## config.mk

```make
export PLATFORM = asap7
export DESIGN_NAME = gpio_irq_detector
export DESIGN_NICKNAME = d
export VERILOG_FILES = /design/src/rtl/gpio_irq_pkg.sv /design/src/rtl/gpio_glitch_filter.sv /design/src/rtl/gpio_irq_detector.sv
export SDC_FILE = /design/constraint.sdc
export NUM_CORES = 1
export LEC_CHECK = 0
export BUFFER_PORTS_ARGS = -buffer_cell BUFx2_ASAP7_75t_R
export CAP_MARGIN = 5
export CORE_MARGIN = 1.2
export CORE_UTILIZATION = 50
export CORNER = BC
export CTS_BUF_LIST = BUFx4_ASAP7_75t_R
export CTS_CLUSTER_DIAMETER = 40
export DETAILED_ROUTE_END_ITERATION = 16
export GPL_ROUTABILITY_DRIVEN = 0
export PLACE_DENSITY = 0.81
export SLEW_MARGIN = 20
export SYNTH_ARGS = -nofsm -noshare
export SYNTH_HDL_FRONTEND = slang
export SYNTH_SLANG_ARGS = --single-unit
```

## constraint.sdc

```tcl
# times in ps, capacitances in fF
create_clock -name clk -period 450 [get_ports clk]
set_input_delay 45 -clock clk [delete_from_list [all_inputs] [get_ports clk]]
set_output_delay 45 -clock clk [all_outputs]
set_load 5 [all_outputs]
```

## src/rtl/gpio_irq_pkg.sv

```systemverilog
// Shared definitions for the GPIO interrupt detector: mode encoding and
// the per-channel event decode used by the top level.
package gpio_irq_pkg;

    localparam int MODE_W = 3;

    typedef logic [MODE_W-1:0] mode_t;

    localparam mode_t MODE_OFF    = 3'b000;
    localparam mode_t MODE_RISE   = 3'b001;
    localparam mode_t MODE_FALL   = 3'b010;
    localparam mode_t MODE_BOTH   = 3'b011;
    localparam mode_t MODE_LVL_HI = 3'b100;
    localparam mode_t MODE_LVL_LO = 3'b101;

    // Edge modes look at the value about to be loaded into filtered (the
    // input bit on an update); level modes look at the registered value.
    function automatic logic event_set(
        input mode_t m,
        input logic  update,
        input logic  new_val,
        input logic  level
    );
        logic s;
        s = 1'b0;
        case (m)
            MODE_RISE:   s = update & new_val;
            MODE_FALL:   s = update & ~new_val;
            MODE_BOTH:   s = update;
            MODE_LVL_HI: s = level;
            MODE_LVL_LO: s = ~level;
            default:     s = 1'b0;
        endcase
        return s;
    endfunction

endpackage

```

## src/rtl/gpio_glitch_filter.sv

```systemverilog
// Single-channel glitch filter: the input must differ from the filtered
// state for filter_len+1 consecutive samples before filtered follows it.
module gpio_glitch_filter #(
    parameter int FILTER_BITS = 4
) (
    input  logic                   clk,
    input  logic                   reset,
    input  logic                   warm,
    input  logic                   in,
    input  logic [FILTER_BITS-1:0] filter_len,
    output logic                   filtered,
    output logic                   update
);

    logic [FILTER_BITS-1:0] count;

    // >= rather than == so a shortened filter_len mid-count still resolves.
    assign update = !warm && (in != filtered) && (count >= filter_len);

    always_ff @(posedge clk or posedge reset) begin
        if (reset) begin
            count    <= '0;
            filtered <= 1'b0;
        end else if (warm) begin
            count    <= '0;
            filtered <= in;
        end else if (in == filtered) begin
            count    <= '0;
        end else if (update) begin
            count    <= '0;
            filtered <= in;
        end else begin
            count    <= count + FILTER_BITS'(1);
        end
    end

endmodule

```

## src/rtl/gpio_irq_detector.sv

```systemverilog
// Per-channel GPIO interrupt detector: warm-up gate, glitch filters, mode
// decode, sticky write-1-to-clear pending flags and a masked irq line.
module gpio_irq_detector
    import gpio_irq_pkg::*;
#(
    parameter int WIDTH       = 16,
    parameter int FILTER_BITS = 4,
    parameter int WARMUP      = 4
) (
    input  logic                    clk,
    input  logic                    reset,
    input  logic [WIDTH-1:0]        in,
    input  logic [MODE_W*WIDTH-1:0] mode,
    input  logic [FILTER_BITS-1:0]  filter_len,
    input  logic [WIDTH-1:0]        mask,
    input  logic [WIDTH-1:0]        clear,
    output logic [WIDTH-1:0]        filtered,
    output logic [WIDTH-1:0]        pending,
    output logic                    irq
);

    localparam logic [7:0] WARMUP_C = 8'(WARMUP);

    logic [7:0]       warm_cnt;
    logic             warm;
    logic [WIDTH-1:0] update;
    logic [WIDTH-1:0] set;

    assign warm = (warm_cnt < WARMUP_C);

    // Saturates at WARMUP; only reset restarts the warm-up window.
    always_ff @(posedge clk or posedge reset) begin
        if (reset) begin
            warm_cnt <= '0;
        end else if (warm) begin
            warm_cnt <= warm_cnt + 8'd1;
        end
    end

    for (genvar i = 0; i < WIDTH; i++) begin : g_ch
        gpio_glitch_filter #(
            .FILTER_BITS(FILTER_BITS)
        ) u_filter (
            .clk        (clk),
            .reset      (reset),
            .warm       (warm),
            .in         (in[i]),
            .filter_len (filter_len),
            .filtered   (filtered[i]),
            .update     (update[i])
        );

        assign set[i] = !warm &&
                        event_set(mode_t'(mode[MODE_W*i +: MODE_W]),
                                  update[i], in[i], filtered[i]);
    end

    // Set wins over a simultaneous clear.
    always_ff @(posedge clk or posedge reset) begin
        if (reset) begin
            pending <= '0;
        end else begin
            pending <= (pending & ~clear) | set;
        end
    end

    assign irq = |(pending & mask);

endmodule

```

==> results by stage, run 1 <==
Outcome:
- The flow ran to the end, and the final reports show no timing, DRC or antenna violations.

Floorplanning:
- The die is 16.4 um tall.
- Pin placement for this block handled ~140 I/O pins.
- The starting utilization of the core area is 0.512.
- The floorplan step defined a core boundary enclosing ~190 sq um.
- The number of rows created at floorplan is 51.
- The die outline width is 16.4 um.
- The total die area is ~270 sq um.

Synth:
- After technology mapping, the gate count stands at 668.
- Counting flops and latches in the post-synthesis netlist gives around 100.
- The count of synthesis-stage warnings from yosys is 1.
- Of all flip-flops after synthesis, the portion carrying an async set or reset was 1.00.
- The leading register cell type out of synthesis is DFFASRHQNx1_ASAP7_75t_R.
- The area of the mapped netlist is 98.3 sq um.
- The synthesized netlist contains 31 unique library cells.
- The part of the Yosys area used for sequential elements is 0.401.
- Each instance of the synthesized netlist takes up on average between 0.1 and 0.15 sq um.

Worst setup path:
- The first element of the critical path is pending[12]$_DFF_PP0_.
- STA classifies the critical path endpoint as a primary output.
- The worst setup path is launched from a flip-flop.
- The startpoint of the worst-slack reg-to-reg timing path is warm_cnt[2]$_DFFE_PP0N_.
- In this run the worst setup path terminates at irq.
- The worst setup path is of the flip-flop to primary output kind.
- In this run the worst path has a maximum fanout of 2.
- The capturing point of the worst reg2reg path is g_ch[10].u_filter.filtered$_DFFE_PP0P_.
- STA puts the critical path data required time at roughly 400 ps.
- The slack of the worst reg-to-reg path is approximately 230 ps.
- The data arrival time of the worst path is a little over 200 ps.
- The cell count of the worst reg-to-reg path is 5.

Power and ir drop:
- The completed layout was analyzed and its total power is between 1000 and 1500 uW.
- Power spread over the standard cell area amounts to around 13000 nW/um^2.
- The maximum ir drop on the vdd rail is 2670 uV.
- The analysis attributes to cell leakage a power of between 0.06 and 0.07 uW.

Placed design:
- The placed wire-length estimate after detailed placement is between 1000 and 1500 um.
- During placement, the flow inserted port buffers numbering around 130.
- OpenSTA, run right after detailed placement, puts the worst setup slack at between 150 and 200 ps.

Clock network:
- The clock-pin slew on the worst setup and hold paths is between 20 and 25 ps.
- The number of gates resized after CTS was 0.
- The number of levels the H-tree was split into is 3.
- The cell chosen for the clock root is BUFx4_ASAP7_75t_R.
- The number of clock buffers inserted by TritonCTS is 9.
- The clock passes through at most 2 buffers.
- The count of clock tree sinks is approximately 100.
- TritonCTS built the clock tree.
- The latest clock arrival within the worst-skew pair is slightly above 50 ps.
- The number of setup buffers added after CTS is 0.

STA:
- Static timing analysis puts the maximum clock frequency at slightly above 4000 MHz.
- The worst setup margin is ~200 ps.
- In the finished design, the share of the clock period the worst path needs comes to 0.552.
- The hold violation count in the final report is 0.
- The shortest clock period the worst path allows after layout is between 200 and 250 ps.
- The final clock skew is 3.81 ps.
- The max-slew violation count is 0.
- For the pin with the worst max-slew slack, the measured transition is between 200 and 250 ps.
- After routing, the total negative slack on setup checks comes to 0 ps.
- The count of endpoints failing setup in the final report is 0.
- Final hold analysis gives a worst-case slack of approximately 7.4 ps.
- Setup repair after global routing left no endpoint under its margin.
- The worst pin sits at a relative slew slack of 0.306.

Drt:
- The detailed router placed between 6000 and 7000 vias in this run.
- The sum of routed wire length over all layers is around 1900 um.
- After the first detailed-routing iteration, the DRC count stood at around 200.
- After detailed routing, the average wire length per cell comes to between 1.5 and 2 um.
- The average via count per standard cell is between 6 and 7.
- The number of antenna-violating nets in the routed design is 0.
- For this run, design rule violations remaining after detail routing come to 0.
- Before antenna repair, the detailed router went through 4 iterations.

Final layout:
- The final cell utilization of the core is 0.594.
- After the last flow step, the layout net total stands at between 900 and 1000.
- The growth of design area from synthesis to finish is 15.9%.
- The total inserted antenna cells is 0.
- In the final layout, the share of cells above drive strength 1 is 0.427.

Worst hold path:
- The min-delay analysis places its worst path in the category input port to flip-flop.

Global route:
- The global-route usage over all layers is 0.0839.
- The global-route wire length before repair is 2940 um.
- The via count of the first global-routing pass came to 6338.
- The global route total overflow is 0.
- The maximum number of pins on one net before global-route repair is between 60 and 70.

Run:
- Max-cap violations in this run came to 0.
synthesized netlist by cell type, types with 2 or more instances:
| master | n | area [sq um] |
|---|---|---|
| DFFASRHQNx1_ASAP7_75t_R | 104 | 39.4 |
| AOI21x1_ASAP7_75t_R | 2 | 0.233 |
| AO21x1_ASAP7_75t_R | 18 | 1.57 |
| AND2x2_ASAP7_75t_R | 34 | 2.97 |
| NOR2x1_ASAP7_75t_R | 6 | 0.525 |
| AND4x2_ASAP7_75t_R | 6 | 0.700 |
| BUFx12f_ASAP7_75t_R | 2 | 0.525 |
| INVx1_ASAP7_75t_R | 68 | 2.97 |
| XNOR2x2_ASAP7_75t_R | 41 | 6.58 |
| XOR2x2_ASAP7_75t_R | 48 | 7.70 |
| OR2x2_ASAP7_75t_R | 5 | 0.437 |
| BUFx2_ASAP7_75t_R | 35 | 2.55 |
| OA21x2_ASAP7_75t_R | 40 | 4.08 |
| NAND3x1_ASAP7_75t_R | 10 | 1.60 |
| OA211x2_ASAP7_75t_R | 16 | 1.87 |
| BUFx4f_ASAP7_75t_R | 3 | 0.350 |
| AOI22x1_ASAP7_75t_R | 3 | 0.437 |
| OR3x1_ASAP7_75t_R | 43 | 3.76 |
| AO22x1_ASAP7_75t_R | 7 | 0.919 |
| AND4x1_ASAP7_75t_R | 7 | 0.714 |
| AO221x1_ASAP7_75t_R | 12 | 1.75 |
| AND3x2_ASAP7_75t_R | 11 | 1.12 |
| NAND2x1_ASAP7_75t_R | 22 | 1.92 |
| OR4x1_ASAP7_75t_R | 23 | 2.35 |
| OAI21x1_ASAP7_75t_R | 27 | 3.15 |
| XNOR2x1_ASAP7_75t_R | 5 | 0.875 |
| BUFx6f_ASAP7_75t_R | 4 | 0.583 |
| AND3x1_ASAP7_75t_R | 49 | 4.29 |
| MAJx2_ASAP7_75t_R | 4 | 0.525 |
| OA22x2_ASAP7_75t_R | 12 | 1.75 |
kinds of logic after synthesis:
family / after synthesis / synth area share
other cells: 1 / 0.000445
simple gates: 216 / 0.208
fa+ha+maj: 4 / 0.00534
xor+xnor: 94 / 0.154
flops: 104 / 0.401
compound gates: 137 / 0.160
buf+inv: 112 / 0.0711
layout make-up:
cell class                 instances  area (sq um)
clock inverter                     7         0.467
tie                              104          4.55
tap                              102          2.97
clock buffer                       9         0.919
sequential                       104          39.4
inverter                          68          2.99
timing repair buffer             146          10.7
fill                            1037          78.0
multi-input combinational        451          51.8
layer usage:
layer | routed length [um] | GRT usage | vias up
M1 | - | - | 2603
M2 | 679 | 0.190 | 3758
M3 | 892 | 0.167 | 396
M4 | 181 | 0.0229 | 103
M5 | 102 | 0.0318 | 2
M6 | 0 | 0 | 0
M7 | 0 | 0 | -
what timing repair did:
action | CTS | global route
hold buffers | 11 | 0
endpoints found under the setup margin | 0 | 0
endpoints found under the hold margin | 11 | 0
report_power, final:
part           internal [uW]  switching [uW]  total, uW
logic                    418             304        722
registers                420             167        587
clock network           55.1             117        172
total                    893             588       1480
worst min path at each step:
stage,startpoint,endpoint,slack (ps),cells past startpoint
3_3_place_gp,warm_cnt[6]$_DFFE_PP0N_,warm_cnt[6]$_DFFE_PP0N_,34,1
3_5_place_dp,warm_cnt[6]$_DFFE_PP0N_,warm_cnt[6]$_DFFE_PP0N_,34,1
6_report,mode[23],pending[7]$_DFF_PP0_,7,3
5_1_grt,clear[15],pending[15]$_DFF_PP0_,5,3
2_1_floorplan,warm_cnt[6]$_DFFE_PP0N_,warm_cnt[6]$_DFFE_PP0N_,33,1
4_1_cts,mode[23],pending[7]$_DFF_PP0_,6,3
placed cells by master, fill, tap and decap left out, types with 10 or more instances in the layout:
cell | netlist | final
XNOR2x2_ASAP7_75t_R | 41 | 41
TIEHIx1_ASAP7_75t_R | 1 | 104
DFFASRHQNx1_ASAP7_75t_R | 104 | 104
OA211x2_ASAP7_75t_R | 16 | 16
OAI21x1_ASAP7_75t_R | 27 | 27
AO21x1_ASAP7_75t_R | 18 | 18
AND3x1_ASAP7_75t_R | 49 | 49
NAND2x1_ASAP7_75t_R | 22 | 22
INVx1_ASAP7_75t_R | 68 | 67
BUFx2_ASAP7_75t_R | 35 | 145
OA21x2_ASAP7_75t_R | 40 | 40
AND2x2_ASAP7_75t_R | 34 | 34
AND3x2_ASAP7_75t_R | 11 | 11
XOR2x2_ASAP7_75t_R | 48 | 48
NAND3x1_ASAP7_75t_R | 10 | 10
OR4x1_ASAP7_75t_R | 23 | 23
AO221x1_ASAP7_75t_R | 12 | 12
OA22x2_ASAP7_75t_R | 12 | 12
OR3x1_ASAP7_75t_R | 43 | 43
state kept, by name, indices dropped and copies added, names as in the netlist:
signal	cells
pending	16
g_ch.u_filter.filtered	16
warm_cnt	8
g_ch.u_filter.count	64
critical path, cell delays in order, from the launching register on:
cell and delay, ps:
DFFASRHQNx1_ASAP7_75t_R 48, INVx1_ASAP7_75t_R 15, AO22x1_ASAP7_75t_R 22, OR4x1_ASAP7_75t_R 25, OR4x1_ASAP7_75t_R 22, BUFx2_ASAP7_75t_R 20
metrics by stage:
stage          instance area, sq um  std cells
2_1_floorplan                   103        771
3_3_place_gp                    112        964
3_5_place_dp                    112        964
4_1_cts                         114        991
5_1_grt                         114        991
6_report                        114        991
Power figures use the tool's default switching activity.
==> run 2, diff against run 1 <==
==> constraint.sdc (replaced) <==
# times in ps, capacitances in fF
create_clock -name clk -period 255 [get_ports clk]
set_input_delay 25.5 -clock clk [delete_from_list [all_inputs] [get_ports clk]]
set_output_delay 25.5 -clock clk [all_outputs]
set_load 5 [all_outputs]
==> results by stage, run 2 (synthesis gave the netlist of run 1 again) <==
Final layout:
- 0 antenna diodes ended up in the layout.
- The register with the most flip-flops in the layout has 64 of them.
- The fraction of layout instances using a drive strength above 1 is 0.466.
- The final cell utilization of the core is 0.621.
- The largest registers in the layout are g_ch.u_filter.count: 64 flops, g_ch.u_filter.filtered: 16 flops, pending: 16 flops.
- Counting flops per register, the top entry is g_ch.u_filter.count.
- The layout filler cell count is around 990.
- Leaving out fill and tap cells, the most frequent cells in the layout are BUFx2_ASAP7_75t_R, DFFASRHQNx1_ASAP7_75t_R, TIEHIx1_ASAP7_75t_R.
- The growth of design area from synthesis to finish is 21.1%.
- The final-stage net count is between 1000 and 1500.
- Leaving out fill and tap cells, the most frequent cell in the layout is BUFx2_ASAP7_75t_R.

Worst setup path:
- By startpoint and endpoint, the worst setup path is classified as flip-flop to primary output.
- The data arrival time of the worst path is 204 ps.
- The worst path required time is around 230 ps.
- The capturing instance or port of the critical path is irq.
- The cell count of the worst reg-to-reg path is 5.
- The number of buffers and inverters on the critical path is 2.
- The startpoint identified for the worst register-to-register timing path is warm_cnt[5]$_DFFE_PP0N_.
- On the critical path, the stage with the largest delay is an instance of DFFASRHQNx1_ASAP7_75t_R.
- The family with the most delay on the worst path is flip-flops.
- The signal on the critical path passes through INVx1, AO22x1, AO221x1, OR4x1, BUFx2.
- The setup check on the worst reg-to-reg path leaves a slack of 47 ps.
- The capturing point of the worst reg2reg path is g_ch[13].u_filter.count[2]$_DFF_PP0_.
- The critical path depth is 5.
- The highest fanout seen on the critical path is 2.
- The worst setup path is launched from a flip-flop.
- STA classifies the critical path endpoint as a primary output.
- The largest stage delay on the critical path is between 40 and 50 ps.
- The first element of the critical path is pending[2]$_DFF_PP0_.

STA:
- The max-slew violation count is 0.
- The worst pin sits at a relative slew slack of 0.705.
- The worst path needs about 230 ps of the cycle, external delays included.
- For the final database, setup skew stands at 3.92 ps.
- For the pin with the worst max-slew slack, the measured transition is ~94 ps.
- The hold violation count in the final report came to 0.
- The ratio of final minimum period to clock period is 0.901.
- The summed negative setup slack over all endpoints is 0 ps.
- Timing would allow up to 4350 MHz.
- Setup violations remaining at the end of the flow were counted as 0.
- Setup repair after global routing left no endpoint under its margin.

Power and ir drop:
- VDD sags by at most 4920 uV.
- The leakage dissipation is about 0.064 uW.
- The ratio of total power to cell area is 22500 nW/um^2.

Floorplanning:
- The starting utilization of the core area is 0.512.
- The area of the placeable core is 192 sq um.
- The number of rows created at floorplan is a little over 50.
- The floorplan step defined a die boundary enclosing between 200 and 300 sq um.
- The number of top-level design ports is ~140.
- The die outline width is 16.4 um.
- The die outline height is about 16 um.

Drt:
- After the first detailed-routing iteration, the DRC count stood at between 200 and 250.
- The average via count per standard cell is around 6.8.
- The number of antenna-violating nets in the routed design is 0.
- Wires add up to about 1900 um.
- The detailed-routing iteration count for the pre-antenna-repair pass is 4.
- The via count is ~7200.
- After detailed routing, the average wire length per cell comes to about 1.8 um.
- The number of design rule violations left after detail routing is 0.

Clock network:
- TritonCTS built the clock tree.
- Clock latency on the worst-skew pair, taken at its later pin, is just over 50 ps.
- The buffer levels on the longest clock path is 2.
- The number of clock buffers inserted by TritonCTS is 9.
- The number of levels the H-tree was split into is 3.
- The clock net in this run drives a total of ~100 sinks.
- The post-cts resize count is 0.
- The root buffer cell chosen for the clock tree is BUFx4_ASAP7_75t_R.
- The clock-pin slew on the worst setup and hold paths is 24 ps.

Placed design:
- Detailed placement ended at an HPWL of 1450 um.
- The count of input and output buffers is ~130.

Run:
- The number of max-cap violations is 0.

Global route:
- The maximum number of pins on one net before global-route repair is 33.
- Summed over all layers, the global routing overflow is 0.
- The via count of the first global-routing pass came to ~6900.
- The global-route wire length before repair is 3080 um.
- For this run, the total global-route usage over all layers was measured as 0.0874.

Worst hold path:
- The type of the worst min-delay path is input port to asynchronous set/reset pin.

Outcome:
- The run finished with clean final reports.
==> run 2: cell count changes in the layout (fill, tap and decap cells not counted) <==
cell                      before  now
BUFx2_ASAP7_75t_R            145  205
BUFx3_ASAP7_75t_R              0    4
INVx3_ASAP7_75t_R              4    2
BUFx6f_ASAP7_75t_R             1    2
CKINVDCx5p33_ASAP7_75t_R       0    1
INVx2_ASAP7_75t_R              4    3
INVx4_ASAP7_75t_R              0    1
INVx5_ASAP7_75t_R              0    1
==> run 2: layer usage <==
metal  wire length, um  part of all wire  global-route usage
M6                   0                 0                   0
M3                 954              0.49               0.177
M4                 195              0.10              0.0227
M2                 680              0.35               0.194
M5                  99             0.051              0.0347
M7                   0                 0                   0
==> run 2: worst min path at each step <==
stage / start / to / slack, ps / cells past startpoint
3_5_place_dp: clear[12] / pending[12]$_DFF_PP0_ / 33 / 2
6_report: reset / g_ch[7].u_filter.count[3]$_DFF_PP0_ / 0.2 / 3
2_1_floorplan: clear[0] / pending[0]$_DFF_PP0_ / 21 / 1
3_3_place_gp: clear[12] / pending[12]$_DFF_PP0_ / 33 / 2
5_1_grt: clear[9] / pending[9]$_DFF_PP0_ / 0.7 / 4
4_1_cts: in[8] / g_ch[8].u_filter.filtered$_DFFE_PP0P_ / 0.2 / 3
==> run 2: final cells by class <==
class / instances / area [sq um] / share of cell area
multi-input cells: 451 / 51.8 / 0.435
flip-flops and latches: 104 / 39.4 / 0.331
repair buffers: 211 / 15.6 / 0.131
tie cells: 104 / 4.55 / 0.0382
inverters: 68 / 2.99 / 0.0251
well taps: 102 / 2.97 / 0.0250
clock buffers: 9 / 0.919 / 0.00772
clock inverters: 7 / 0.773 / 0.00649
==> run 2: worst min-delay path: stages <==
cell               delay (ps)
BUFx2_ASAP7_75t_R          10
BUFx2_ASAP7_75t_R          13
INVx2_ASAP7_75t_R          29
==> run 2: what timing repair did <==
action | 4_1_cts | 5_1_grt
endpoints found under the setup margin | 0 | 0
hold endpoints to repair | 56 | 3
hold buffers | 68 | 3
setup buffers | 0 | 0
==> run 2: stage by stage <==
stage	instances	area (sq um)	power [uW]	hold slack [ps]	worst slack, ps
2_1_floorplan	771	103	2180	21.1	38.2
3_3_place_gp	969	112	2310	32.9	43.0
3_5_place_dp	969	112	2320	33.1	41.2
4_1_cts	1053	119	2680	0.225	22.8
5_1_grt	1056	119	2770	0.724	18.2
6_report	1056	119	2680	0.165	25.3
==> run 2: power by group <==
part           internal, uW  switching [uW]  total (uW)  leakage [uW]
clock                   102             217         318       0.00109
combinational           771             550        1320        0.0516
sequential              741             295        1040        0.0112
